## config.mk

```make
export PLATFORM = asap7
export DESIGN_NAME = mips_multicycle_ctrl_flat
export DESIGN_NICKNAME = d
export VERILOG_FILES = /design/src/rtl/mips_ctrl_pkg.sv /design/src/rtl/mips_multicycle_ctrl_if.sv /design/src/rtl/alu_decoder.sv /design/src/rtl/mips_multicycle_ctrl.sv /design/src/flat_wrapper.sv
export SDC_FILE = /design/constraint.sdc
export NUM_CORES = 1
export LEC_CHECK = 0
export BUFFER_PORTS_ARGS = -buffer_cell BUFx2_ASAP7_75t_R
export CAP_MARGIN = 20
export CORE_ASPECT_RATIO = 1.75
export CORE_MARGIN = 1.2
export CORE_UTILIZATION = 30
export CORNER = TC
export DETAILED_ROUTE_END_ITERATION = 8
export PLACE_DENSITY = 0.65
export SLEW_MARGIN = 20
export SYNTH_ARGS = -nofsm -noshare
export SYNTH_HDL_FRONTEND = slang
export SYNTH_SLANG_ARGS = --single-unit
```

## constraint.sdc

```tcl
# times in ps, capacitances in fF
create_clock -name clk -period 650 [get_ports clk]
set_input_delay 32.5 -clock clk [delete_from_list [all_inputs] [get_ports clk]]
set_output_delay 32.5 -clock clk [all_outputs]
set_load 2 [all_outputs]
```

## src/rtl/mips_ctrl_pkg.sv

```systemverilog
// Shared constants for the multicycle MIPS control unit and its ALU:
// ALU op codes, instruction opcode/funct fields and the FSM state encoding.
package mips_ctrl_pkg;

    localparam int ALU_OP_W = 4;

    // ALU operation codes (shared with the 32-bit ALU)
    localparam logic [3:0] ALU_AND = 4'b0000;
    localparam logic [3:0] ALU_OR  = 4'b0001;
    localparam logic [3:0] ALU_ADD = 4'b0010;
    localparam logic [3:0] ALU_SUB = 4'b0110;
    localparam logic [3:0] ALU_SLT = 4'b0111;
    localparam logic [3:0] ALU_NOR = 4'b1100;

    // Instruction opcodes, IR[31:26]
    localparam logic [5:0] OP_RTYPE = 6'b000000;
    localparam logic [5:0] OP_LW    = 6'b100011;
    localparam logic [5:0] OP_SW    = 6'b101011;
    localparam logic [5:0] OP_BEQ   = 6'b000100;
    localparam logic [5:0] OP_ADDI  = 6'b001000;
    localparam logic [5:0] OP_J     = 6'b000010;

    // R-type funct codes, IR[5:0]
    localparam logic [5:0] FN_ADD = 6'b100000;
    localparam logic [5:0] FN_SUB = 6'b100010;
    localparam logic [5:0] FN_AND = 6'b100100;
    localparam logic [5:0] FN_OR  = 6'b100101;
    localparam logic [5:0] FN_NOR = 6'b100111;
    localparam logic [5:0] FN_SLT = 6'b101010;

    // FSM state encoding; 12-15 are unused and recover to FETCH
    typedef enum logic [3:0] {
        S_FETCH    = 4'd0,
        S_DECODE   = 4'd1,
        S_MEMADR   = 4'd2,
        S_MEMRD    = 4'd3,
        S_MEMWB    = 4'd4,
        S_MEMWR    = 4'd5,
        S_RTYPE_EX = 4'd6,
        S_RTYPE_WB = 4'd7,
        S_BEQ      = 4'd8,
        S_ADDI_EX  = 4'd9,
        S_ADDI_WB  = 4'd10,
        S_JUMP     = 4'd11
    } state_e;

endpackage

```

## src/rtl/mips_multicycle_ctrl_if.sv

```systemverilog
// Control/datapath bundle: instruction fields and ALU flag in, control
// selects and enables out. master = control unit, slave = datapath.
interface mips_multicycle_ctrl_if;
    import mips_ctrl_pkg::*;

    logic [5:0]          opcode;
    logic [5:0]          funct;
    logic                zero;
    logic [ALU_OP_W-1:0] alu_op;
    logic                alu_src_a;
    logic [1:0]          alu_src_b;
    logic [1:0]          pc_src;
    logic                pc_en;
    logic                iord;
    logic                mem_write;
    logic                ir_write;
    logic                reg_dst;
    logic                mem_to_reg;
    logic                reg_write;
    logic                instr_done;
    logic                illegal;
    logic [3:0]          state;

    modport master (
        input  opcode, funct, zero,
        output alu_op, alu_src_a, alu_src_b, pc_src, pc_en, iord, mem_write,
               ir_write, reg_dst, mem_to_reg, reg_write, instr_done, illegal, state
    );

    modport slave (
        output opcode, funct, zero,
        input  alu_op, alu_src_a, alu_src_b, pc_src, pc_en, iord, mem_write,
               ir_write, reg_dst, mem_to_reg, reg_write, instr_done, illegal, state
    );

endinterface

```

## src/rtl/alu_decoder.sv

```systemverilog
// R-type funct to ALU op decoder. Unsupported functs fall back to ADD and
// drop funct_valid so the FSM can flag them without writing a register.
module alu_decoder
    import mips_ctrl_pkg::*;
(
    input  logic [5:0]          funct_i,
    output logic [ALU_OP_W-1:0] alu_op_o,
    output logic                funct_valid_o
);

    // Map funct to ALU operation
    always_comb begin
        alu_op_o      = ALU_ADD;
        funct_valid_o = 1'b1;
        case (funct_i)
            FN_ADD:  alu_op_o = ALU_ADD;
            FN_SUB:  alu_op_o = ALU_SUB;
            FN_AND:  alu_op_o = ALU_AND;
            FN_OR:   alu_op_o = ALU_OR;
            FN_NOR:  alu_op_o = ALU_NOR;
            FN_SLT:  alu_op_o = ALU_SLT;
            default: begin
                alu_op_o      = ALU_ADD;
                funct_valid_o = 1'b0;
            end
        endcase
    end

endmodule

```

## src/rtl/mips_multicycle_ctrl.sv

```systemverilog
// Multicycle MIPS control FSM. Outputs are a Moore decode of the state,
// except pc_en in BEQ (follows zero) and alu_op in RTYPE_EX (follows funct).
// While reset is high every enable is held low and the selects show FETCH.
module mips_multicycle_ctrl
    import mips_ctrl_pkg::*;
#(
    parameter logic [3:0] RESET_STATE = 4'd0
) (
    input  logic                   clk,
    input  logic                   reset,
    mips_multicycle_ctrl_if.master bus
);

    localparam logic [3:0] ST_FETCH    = S_FETCH;
    localparam logic [3:0] ST_DECODE   = S_DECODE;
    localparam logic [3:0] ST_MEMADR   = S_MEMADR;
    localparam logic [3:0] ST_MEMRD    = S_MEMRD;
    localparam logic [3:0] ST_MEMWB    = S_MEMWB;
    localparam logic [3:0] ST_MEMWR    = S_MEMWR;
    localparam logic [3:0] ST_RTYPE_EX = S_RTYPE_EX;
    localparam logic [3:0] ST_RTYPE_WB = S_RTYPE_WB;
    localparam logic [3:0] ST_BEQ      = S_BEQ;
    localparam logic [3:0] ST_ADDI_EX  = S_ADDI_EX;
    localparam logic [3:0] ST_ADDI_WB  = S_ADDI_WB;
    localparam logic [3:0] ST_JUMP     = S_JUMP;

    logic [3:0]          state_q, state_d;
    logic [ALU_OP_W-1:0] rtype_op_s;
    logic                funct_valid_s;

    logic [ALU_OP_W-1:0] alu_op_s;
    logic                src_a_s, pc_en_s, iord_s, mem_write_s, ir_write_s;
    logic [1:0]          src_b_s, pc_src_s;
    logic                reg_dst_s, mem_to_reg_s, reg_write_s, done_s, illegal_s;

    alu_decoder u_alu_decoder (
        .funct_i       (bus.funct),
        .alu_op_o      (rtype_op_s),
        .funct_valid_o (funct_valid_s)
    );

    // State register with synchronous reset to FETCH
    always_ff @(posedge clk) begin
        if (reset) begin
            state_q <= RESET_STATE;
        end else begin
            state_q <= state_d;
        end
    end

    // Next-state logic and per-state control decode
    always_comb begin
        state_d      = ST_FETCH;
        alu_op_s     = ALU_ADD;
        src_a_s      = 1'b0;
        src_b_s      = 2'b00;
        pc_src_s     = 2'b00;
        pc_en_s      = 1'b0;
        iord_s       = 1'b0;
        mem_write_s  = 1'b0;
        ir_write_s   = 1'b0;
        reg_dst_s    = 1'b0;
        mem_to_reg_s = 1'b0;
        reg_write_s  = 1'b0;
        done_s       = 1'b0;
        illegal_s    = 1'b0;
        case (state_q)
            ST_FETCH: begin
                src_b_s    = 2'b01;
                ir_write_s = 1'b1;
                pc_en_s    = 1'b1;
                state_d    = ST_DECODE;
            end
            ST_DECODE: begin
                // Branch target PC + (imm<<2) is computed speculatively here
                src_b_s = 2'b11;
                case (bus.opcode)
                    OP_LW, OP_SW: state_d = ST_MEMADR;
                    OP_RTYPE:     state_d = ST_RTYPE_EX;
                    OP_BEQ:       state_d = ST_BEQ;
                    OP_ADDI:      state_d = ST_ADDI_EX;
                    OP_J:         state_d = ST_JUMP;
                    default: begin
                        illegal_s = 1'b1;
                        done_s    = 1'b1;
                        state_d   = ST_FETCH;
                    end
                endcase
            end
            ST_MEMADR: begin
                src_a_s = 1'b1;
                src_b_s = 2'b10;
                if (bus.opcode == OP_LW) begin
                    state_d = ST_MEMRD;
                end else begin
                    state_d = ST_MEMWR;
                end
            end
            ST_MEMRD: begin
                iord_s  = 1'b1;
                state_d = ST_MEMWB;
            end
            ST_MEMWB: begin
                mem_to_reg_s = 1'b1;
                reg_write_s  = 1'b1;
                done_s       = 1'b1;
            end
            ST_MEMWR: begin
                iord_s      = 1'b1;
                mem_write_s = 1'b1;
                done_s      = 1'b1;
            end
            ST_RTYPE_EX: begin
                src_a_s  = 1'b1;
                alu_op_s = rtype_op_s;
                if (funct_valid_s) begin
                    state_d = ST_RTYPE_WB;
                end else begin
                    illegal_s = 1'b1;
                    done_s    = 1'b1;
                    state_d   = ST_FETCH;
                end
            end
            ST_RTYPE_WB: begin
                reg_dst_s   = 1'b1;
                reg_write_s = 1'b1;
                done_s      = 1'b1;
            end
            ST_BEQ: begin
                src_a_s  = 1'b1;
                alu_op_s = ALU_SUB;
                pc_src_s = 2'b01;
                pc_en_s  = bus.zero;
                done_s   = 1'b1;
            end
            ST_ADDI_EX: begin
                src_a_s = 1'b1;
                src_b_s = 2'b10;
                state_d = ST_ADDI_WB;
            end
            ST_ADDI_WB: begin
                reg_write_s = 1'b1;
                done_s      = 1'b1;
            end
            ST_JUMP: begin
                pc_src_s = 2'b10;
                pc_en_s  = 1'b1;
                done_s   = 1'b1;
            end
            default: begin
                illegal_s = 1'b1;
                state_d   = ST_FETCH;
            end
        endcase
    end

    // Output stage: reset masks enables and shows FETCH selects
    always_comb begin
        bus.state = state_q;
        if (reset) begin
            bus.alu_op     = ALU_ADD;
            bus.alu_src_a  = 1'b0;
            bus.alu_src_b  = 2'b01;
            bus.pc_src     = 2'b00;
            bus.pc_en      = 1'b0;
            bus.iord       = 1'b0;
            bus.mem_write  = 1'b0;
            bus.ir_write   = 1'b0;
            bus.reg_dst    = 1'b0;
            bus.mem_to_reg = 1'b0;
            bus.reg_write  = 1'b0;
            bus.instr_done = 1'b0;
            bus.illegal    = 1'b0;
        end else begin
            bus.alu_op     = alu_op_s;
            bus.alu_src_a  = src_a_s;
            bus.alu_src_b  = src_b_s;
            bus.pc_src     = pc_src_s;
            bus.pc_en      = pc_en_s;
            bus.iord       = iord_s;
            bus.mem_write  = mem_write_s;
            bus.ir_write   = ir_write_s;
            bus.reg_dst    = reg_dst_s;
            bus.mem_to_reg = mem_to_reg_s;
            bus.reg_write  = reg_write_s;
            bus.instr_done = done_s;
            bus.illegal    = illegal_s;
        end
    end

endmodule

```

## src/flat_wrapper.sv

```systemverilog
// flat-port wrapper written by rule: the top's interface ports become plain ports
module mips_multicycle_ctrl_flat import mips_ctrl_pkg::*;
#(
    parameter logic [3:0] RESET_STATE = 4'd0
)
  (clk, reset, bus_opcode, bus_funct, bus_zero, bus_alu_op, bus_alu_src_a, bus_alu_src_b, bus_pc_src, bus_pc_en, bus_iord, bus_mem_write, bus_ir_write, bus_reg_dst, bus_mem_to_reg, bus_reg_write, bus_instr_done, bus_illegal, bus_state);
  mips_multicycle_ctrl_if bus_i ();
  input  logic clk;
  input  logic reset;
  input wire logic [$bits(bus_i.opcode)-1:0] bus_opcode;
  input wire logic [$bits(bus_i.funct)-1:0] bus_funct;
  input wire logic [$bits(bus_i.zero)-1:0] bus_zero;
  output wire logic [$bits(bus_i.alu_op)-1:0] bus_alu_op;
  output wire logic [$bits(bus_i.alu_src_a)-1:0] bus_alu_src_a;
  output wire logic [$bits(bus_i.alu_src_b)-1:0] bus_alu_src_b;
  output wire logic [$bits(bus_i.pc_src)-1:0] bus_pc_src;
  output wire logic [$bits(bus_i.pc_en)-1:0] bus_pc_en;
  output wire logic [$bits(bus_i.iord)-1:0] bus_iord;
  output wire logic [$bits(bus_i.mem_write)-1:0] bus_mem_write;
  output wire logic [$bits(bus_i.ir_write)-1:0] bus_ir_write;
  output wire logic [$bits(bus_i.reg_dst)-1:0] bus_reg_dst;
  output wire logic [$bits(bus_i.mem_to_reg)-1:0] bus_mem_to_reg;
  output wire logic [$bits(bus_i.reg_write)-1:0] bus_reg_write;
  output wire logic [$bits(bus_i.instr_done)-1:0] bus_instr_done;
  output wire logic [$bits(bus_i.illegal)-1:0] bus_illegal;
  output wire logic [$bits(bus_i.state)-1:0] bus_state;
  assign bus_i.opcode = bus_opcode;
  assign bus_i.funct = bus_funct;
  assign bus_i.zero = bus_zero;
  assign bus_alu_op = bus_i.alu_op;
  assign bus_alu_src_a = bus_i.alu_src_a;
  assign bus_alu_src_b = bus_i.alu_src_b;
  assign bus_pc_src = bus_i.pc_src;
  assign bus_pc_en = bus_i.pc_en;
  assign bus_iord = bus_i.iord;
  assign bus_mem_write = bus_i.mem_write;
  assign bus_ir_write = bus_i.ir_write;
  assign bus_reg_dst = bus_i.reg_dst;
  assign bus_mem_to_reg = bus_i.mem_to_reg;
  assign bus_reg_write = bus_i.reg_write;
  assign bus_instr_done = bus_i.instr_done;
  assign bus_illegal = bus_i.illegal;
  assign bus_state = bus_i.state;
  mips_multicycle_ctrl #(.RESET_STATE(RESET_STATE)) u_core (.clk(clk), .reset(reset), .bus(bus_i));
endmodule
```

---- Word-level counts from Yosys, hierarchy flattened ----
Cells that the tools add are included.
cells by class
  reduce and logical (&&, ||, !) cells .... 12
  equality and inequality tests ........... 22
  div/mod/pow operators ................... 0
  add/subtract/negate cells ............... 0
  multiply operators ...................... 0
  mux-type cells .......................... 34
  shift operators ......................... 0
  magnitude comparators ................... 0
  bitwise logic cells ..................... 0
operators by type and width
  operator                                             number
  equality test 6 bit, second input constant           8
  one-hot mux 4 bit (5 select lines)                   2
  one-hot mux 4 bit (6 select lines)                   1
  two-way mux 1 bit                                    20
  OR reduction 6 bit                                   3
  equality test 4 x 3 -> 1 bit, second input constant  4
  equality test 4 bit, second input constant           4
  OR reduction 10 bit                                  1
  equality test 4 x 2 -> 1 bit, second input constant  2
  one-hot mux 4 bit (2 select lines)                   1
  OR reduction 2 bit                                   4
  equality test 6 x 2 -> 1 bit, second input constant  1
  equality test 6 x 3 -> 1 bit, second input constant  1
  equality test 6 x 4 -> 1 bit, second input constant  1
  logical NOT 6 bit                                    1
  two-way mux 3 bit                                    2
  one-hot mux 1 bit (3 select lines)                   2
  one-hot mux 2 bit (3 select lines)                   1
  equality test 4 x 1 -> 1 bit, second input constant  1
  logical NOT 4 bit                                    1
  two-way mux 2 bit                                    2
  two-way mux 4 bit                                    1
  one-hot mux 2 bit (2 select lines)                   1
  OR reduction 4 bit                                   1
  other kinds (2)                                      2
storage, ports and cells
  RAM bits ................................ 0
  memories ................................ 0
  output and inout port bits .............. 22
  memory bits (read-only) ................. 0
  bits in latches ......................... 0
  flip-flop bits (word level) ............. 4
  input bits .............................. 15

---- Logic depth before layout (Yosys ltp) ----
  word-level depth ........................ 6
  mapped depth ............................ 5
  mapped depth without buffers ............ 4

---- By module ----
A second synthesis with hierarchy kept.
second synthesis, totals
  cells, all modules ...................... 112
  area, all modules ....................... 11.664 um^2
modules (own cells, without submodules)
  module                sequential area each (um^2)  area an instance (um^2)  cells an instance  times used
  mips_multicycle_ctrl  1.166                        10.148                   95                 1
  alu_decoder           0.000                        1.516                    17                 1

---- Worst setup path before layout ----
Ideal clock, no wire load.
  kind .................................... register to output
  start ................................... register u_core.state_q[2] (netlist: u_core.bus.state[2])
  end ..................................... output bus_instr_done
  path slack .............................. 419.2 ps
  arrival time ............................ 198.3 ps
  data required time ...................... 617.5 ps
  cell stages (with the launch flop) ...... 5
  cell sequence ........................... DFFHQNx1 -> BUFx2 -> AND4x1 -> NOR3x1 -> AO221x2
on the way
  cells in the longest elaborated chain, start to end .. 4
ends and longest elaborated chain
  element                                                              line                         source
  start, declared                                                      mips_multicycle_ctrl.sv:27   logic [3:0] state_q, state_d;
  start signal, assigned                                               mips_multicycle_ctrl.sv:47   state_q <= state_d;
  equality test 4 x 3 -> 1 bit or equality test 4 bit (tied branches)  mips_multicycle_ctrl.sv:67   case (state_q)
  OR reduction 6 bit (no source line)                                  n/a
  one-hot mux 1 bit (3 select lines) (*)                               mips_multicycle_ctrl.sv:67
  two-way mux 1 bit (*)                                                mips_multicycle_ctrl.sv:160  if (reset) begin
  end, declared                                                        flat_wrapper.sv:24           output wire logic [$bits(bus_i.instr_done)-1:0] bus_instr_done;
Mark *: on every way between the ends. The rest lies on a longest branch, timed or not.

---- Worst setup path in the final report ----
  start ................................... register u_core.state_q[3] (netlist: u_core.bus.state[3])
  end ..................................... output bus_instr_done
The elaborated chain is that of the path after synthesis.

==> metrics.cfg <==
[floorplanning]
start_util_pct=31.89
core_um2=33.88
die_y_um=10.34
die_area_um2=71.70
num_io_pins=37
rows=28
die_x_um=6.936

[layout]
area_growth_pct=38.05
diodes=0
stdcell_count=195
largest_reg_flops=4
finalInstanceArea_um2=14.92
nFillCells=205
drive_gt1_share_pct=50.36
utilization_pct=44.02
fin_nets=156

[synth]
synth_common_cells=INVx1 (13), NOR2x1 (9), AND3x1 (8)
ys.flop_type=DFFHQNx1
synth_top_area_share_pct=10.80
synth_most_common_cell=INVx1
yosysWarnings=1
avgSynthCellArea_um2=0.1029
yosysSeqAreaShare_pct=10.80
ys_ff_latch=4
syn_area_um2=10.80
syn-num-nets=120
synth_cell_types=28
synthCells=105
async_flop_share_pct=0
synthTopCellsByArea=DFFHQNx1 (11%), OA211x2 (7.6%), NOR2x1 (7.3%)
synth_top_area_cell=DFFHQNx1

[clocking]
htreeDepth=1
clockRootBuffer=BUFx2
cts.repair.resized=0
post-cts-setup-buffers=0
clk_pin_slew_ps=10
clockBufferDepth=2
numCtsBuffers=3
ctsHoldBuffers=0
clock-sinks=4
clk_latency_ps=34
cts_tree=done

[sta]
grt_setup_unrepaired=no
timing.final.crit_period_ps=324.8
setup_ws_ps=325.2
hold_viol=0
worst_pin_slew_ps=149.4
setup_tns_ps=0
finalSetupViolCount=0
timing.fmax_mhz=3079
relSlewSlack_pct=53.30
finalHoldWorstSlack_ps=52.42
clock_skew_ps=1.235
finalCritPeriodShare_pct=49.97
slew_viol_final=0

[detailed_routing]
via_count=1081
routed_wl_um=271
wl_m2_um=97
via_per_inst=5.544
drtIter0Drc=57
dr_wl_m3_um=139
drt_pass1_iterations=2
drcViolationCount=0
wl_m4_um=21
ant_nets=0
wire_per_inst_um=1.390

[setup_path]
cp-end-kind=output port
worst-path-max-fanout=15
worst_path_max_delay_cell=DFFHQNx1
cp.required_ps=618
path_cells=INVx1 -> AND4x1 -> NOR3x1 -> AO221x2 -> BUFx2
reg2reg_from=u_core.bus.state[1]
start_kind=flop
r2r_end=u_core.bus.state[0]
rr_worst_depth=4
r2r_setup_slack_ps=384
crit_type=flop to output port
critical_path.max_stage_delay_ps=93
arrival_ps=292

[grt]
grtUsageTotal_pct=4.668
grt-ovfl-total=0
grt_pass1_wl_um=461
grt_pass1_vias=1040
grt_start_max_net_pins=21

[worst_hold_path]
hold_class=primary input to flop
holdCritStartpoint=bus_opcode[4]
min_path_cells=4
whs_endpoint=u_core.bus.state[3]

[pwr]
powerDensity_nw_per_um2=1841
total_power_mw=0.02746
vdd_drop_max_uv=581.4
p_leak_nw=13.38

[placement]
place_area_um2=14.70
gp_congestion=0.4855
hpwl_um=227.6
place_inst=192
preCtsSetupSlack_ps=364.0
numPortBuffers=36

[outcome]
status=finished clean

[job]
max_cap_viol_count=0

==> cells in the final DEF, fill, tap and decap left out, drive strengths merged <==
cell	count
OAI21	2
NOR3	1
OA21	5
XNOR2	2
OR3	7
INV	14
OR2	3
OA31	2
NOR2	9
OR5	2
DFFHQN	4
AO221	2
AND2	6
NAND2	5
BUF	39
XOR2	1
AO21	6
AND5	2
NAND3	1
AO32	2
OR4	2
OA211	7
AND3	8
AOI21	2
AND4	5
==> layout make-up <==
class / count / area [um2] / share of cell area [%]
multi-input combinational: 82 / 8.646 / 57.97
timing repair buffer: 36 / 2.624 / 17.60
inverter: 14 / 0.6269 / 4.203
clock buffer: 3 / 0.2187 / 1.466
tap: 56 / 1.633 / 10.95
sequential: 4 / 1.166 / 7.820
==> worst max-delay path, delay by kind of cell, from the launching register on <==
family / cells / cell delay (ps)
compound gates: 1 / 35
buf+inv: 2 / 61
flops: 1 / 93
simple gates: 2 / 67
==> cells by family (layout without fill, tap and decap cells) <==
| family | Yosys count | in the layout | synth area share, % |
|---|---|---|---|
| flops | 4 | 4 | 10.80 |
| simple gates | 51 | 51 | 44.94 |
| compound gates | 28 | 28 | 30.63 |
| xor+xnor | 3 | 3 | 4.453 |
| buf+inv | 19 | 53 | 9.177 |
==> report_power, final <==
part	switching [mW]	total [mW]	leakage [nW]	internal, mW
Combinational	0.00557	0.0113	12.3	0.00577
Sequential	0.000983	0.00865	0.886	0.00766
Clock	0.00284	0.00747	0.205	0.00463
Total	0.00939	0.0275	13.4	0.0181
==> routing by layer <==
metal / vias to the layer above / GRT usage [%] / share of wire, %
M1: 452 / - / -
M2: 558 / 9.567 / 36
M3: 53 / 9.798 / 51
M4: 18 / 1.032 / 7.7
M5: 0 / 2.039 / 4.4
M6: 0 / 0 / 0
M7: - / 0 / 0
==> worst max path at each step <==
stage	start	end	slack [ps]	cells after the start
floorplan	u_core.bus.state[2]	bus_instr_done	419	4
global placement	u_core.bus.state[3]	bus_instr_done	366	5
detailed placement	u_core.bus.state[3]	bus_instr_done	364	5
CTS	u_core.bus.state[3]	bus_instr_done	326	5
global route	u_core.bus.state[3]	bus_instr_done	315	5
finish	u_core.bus.state[3]	bus_instr_done	325	5
No activity file was read; power rests on OpenSTA's default activity.
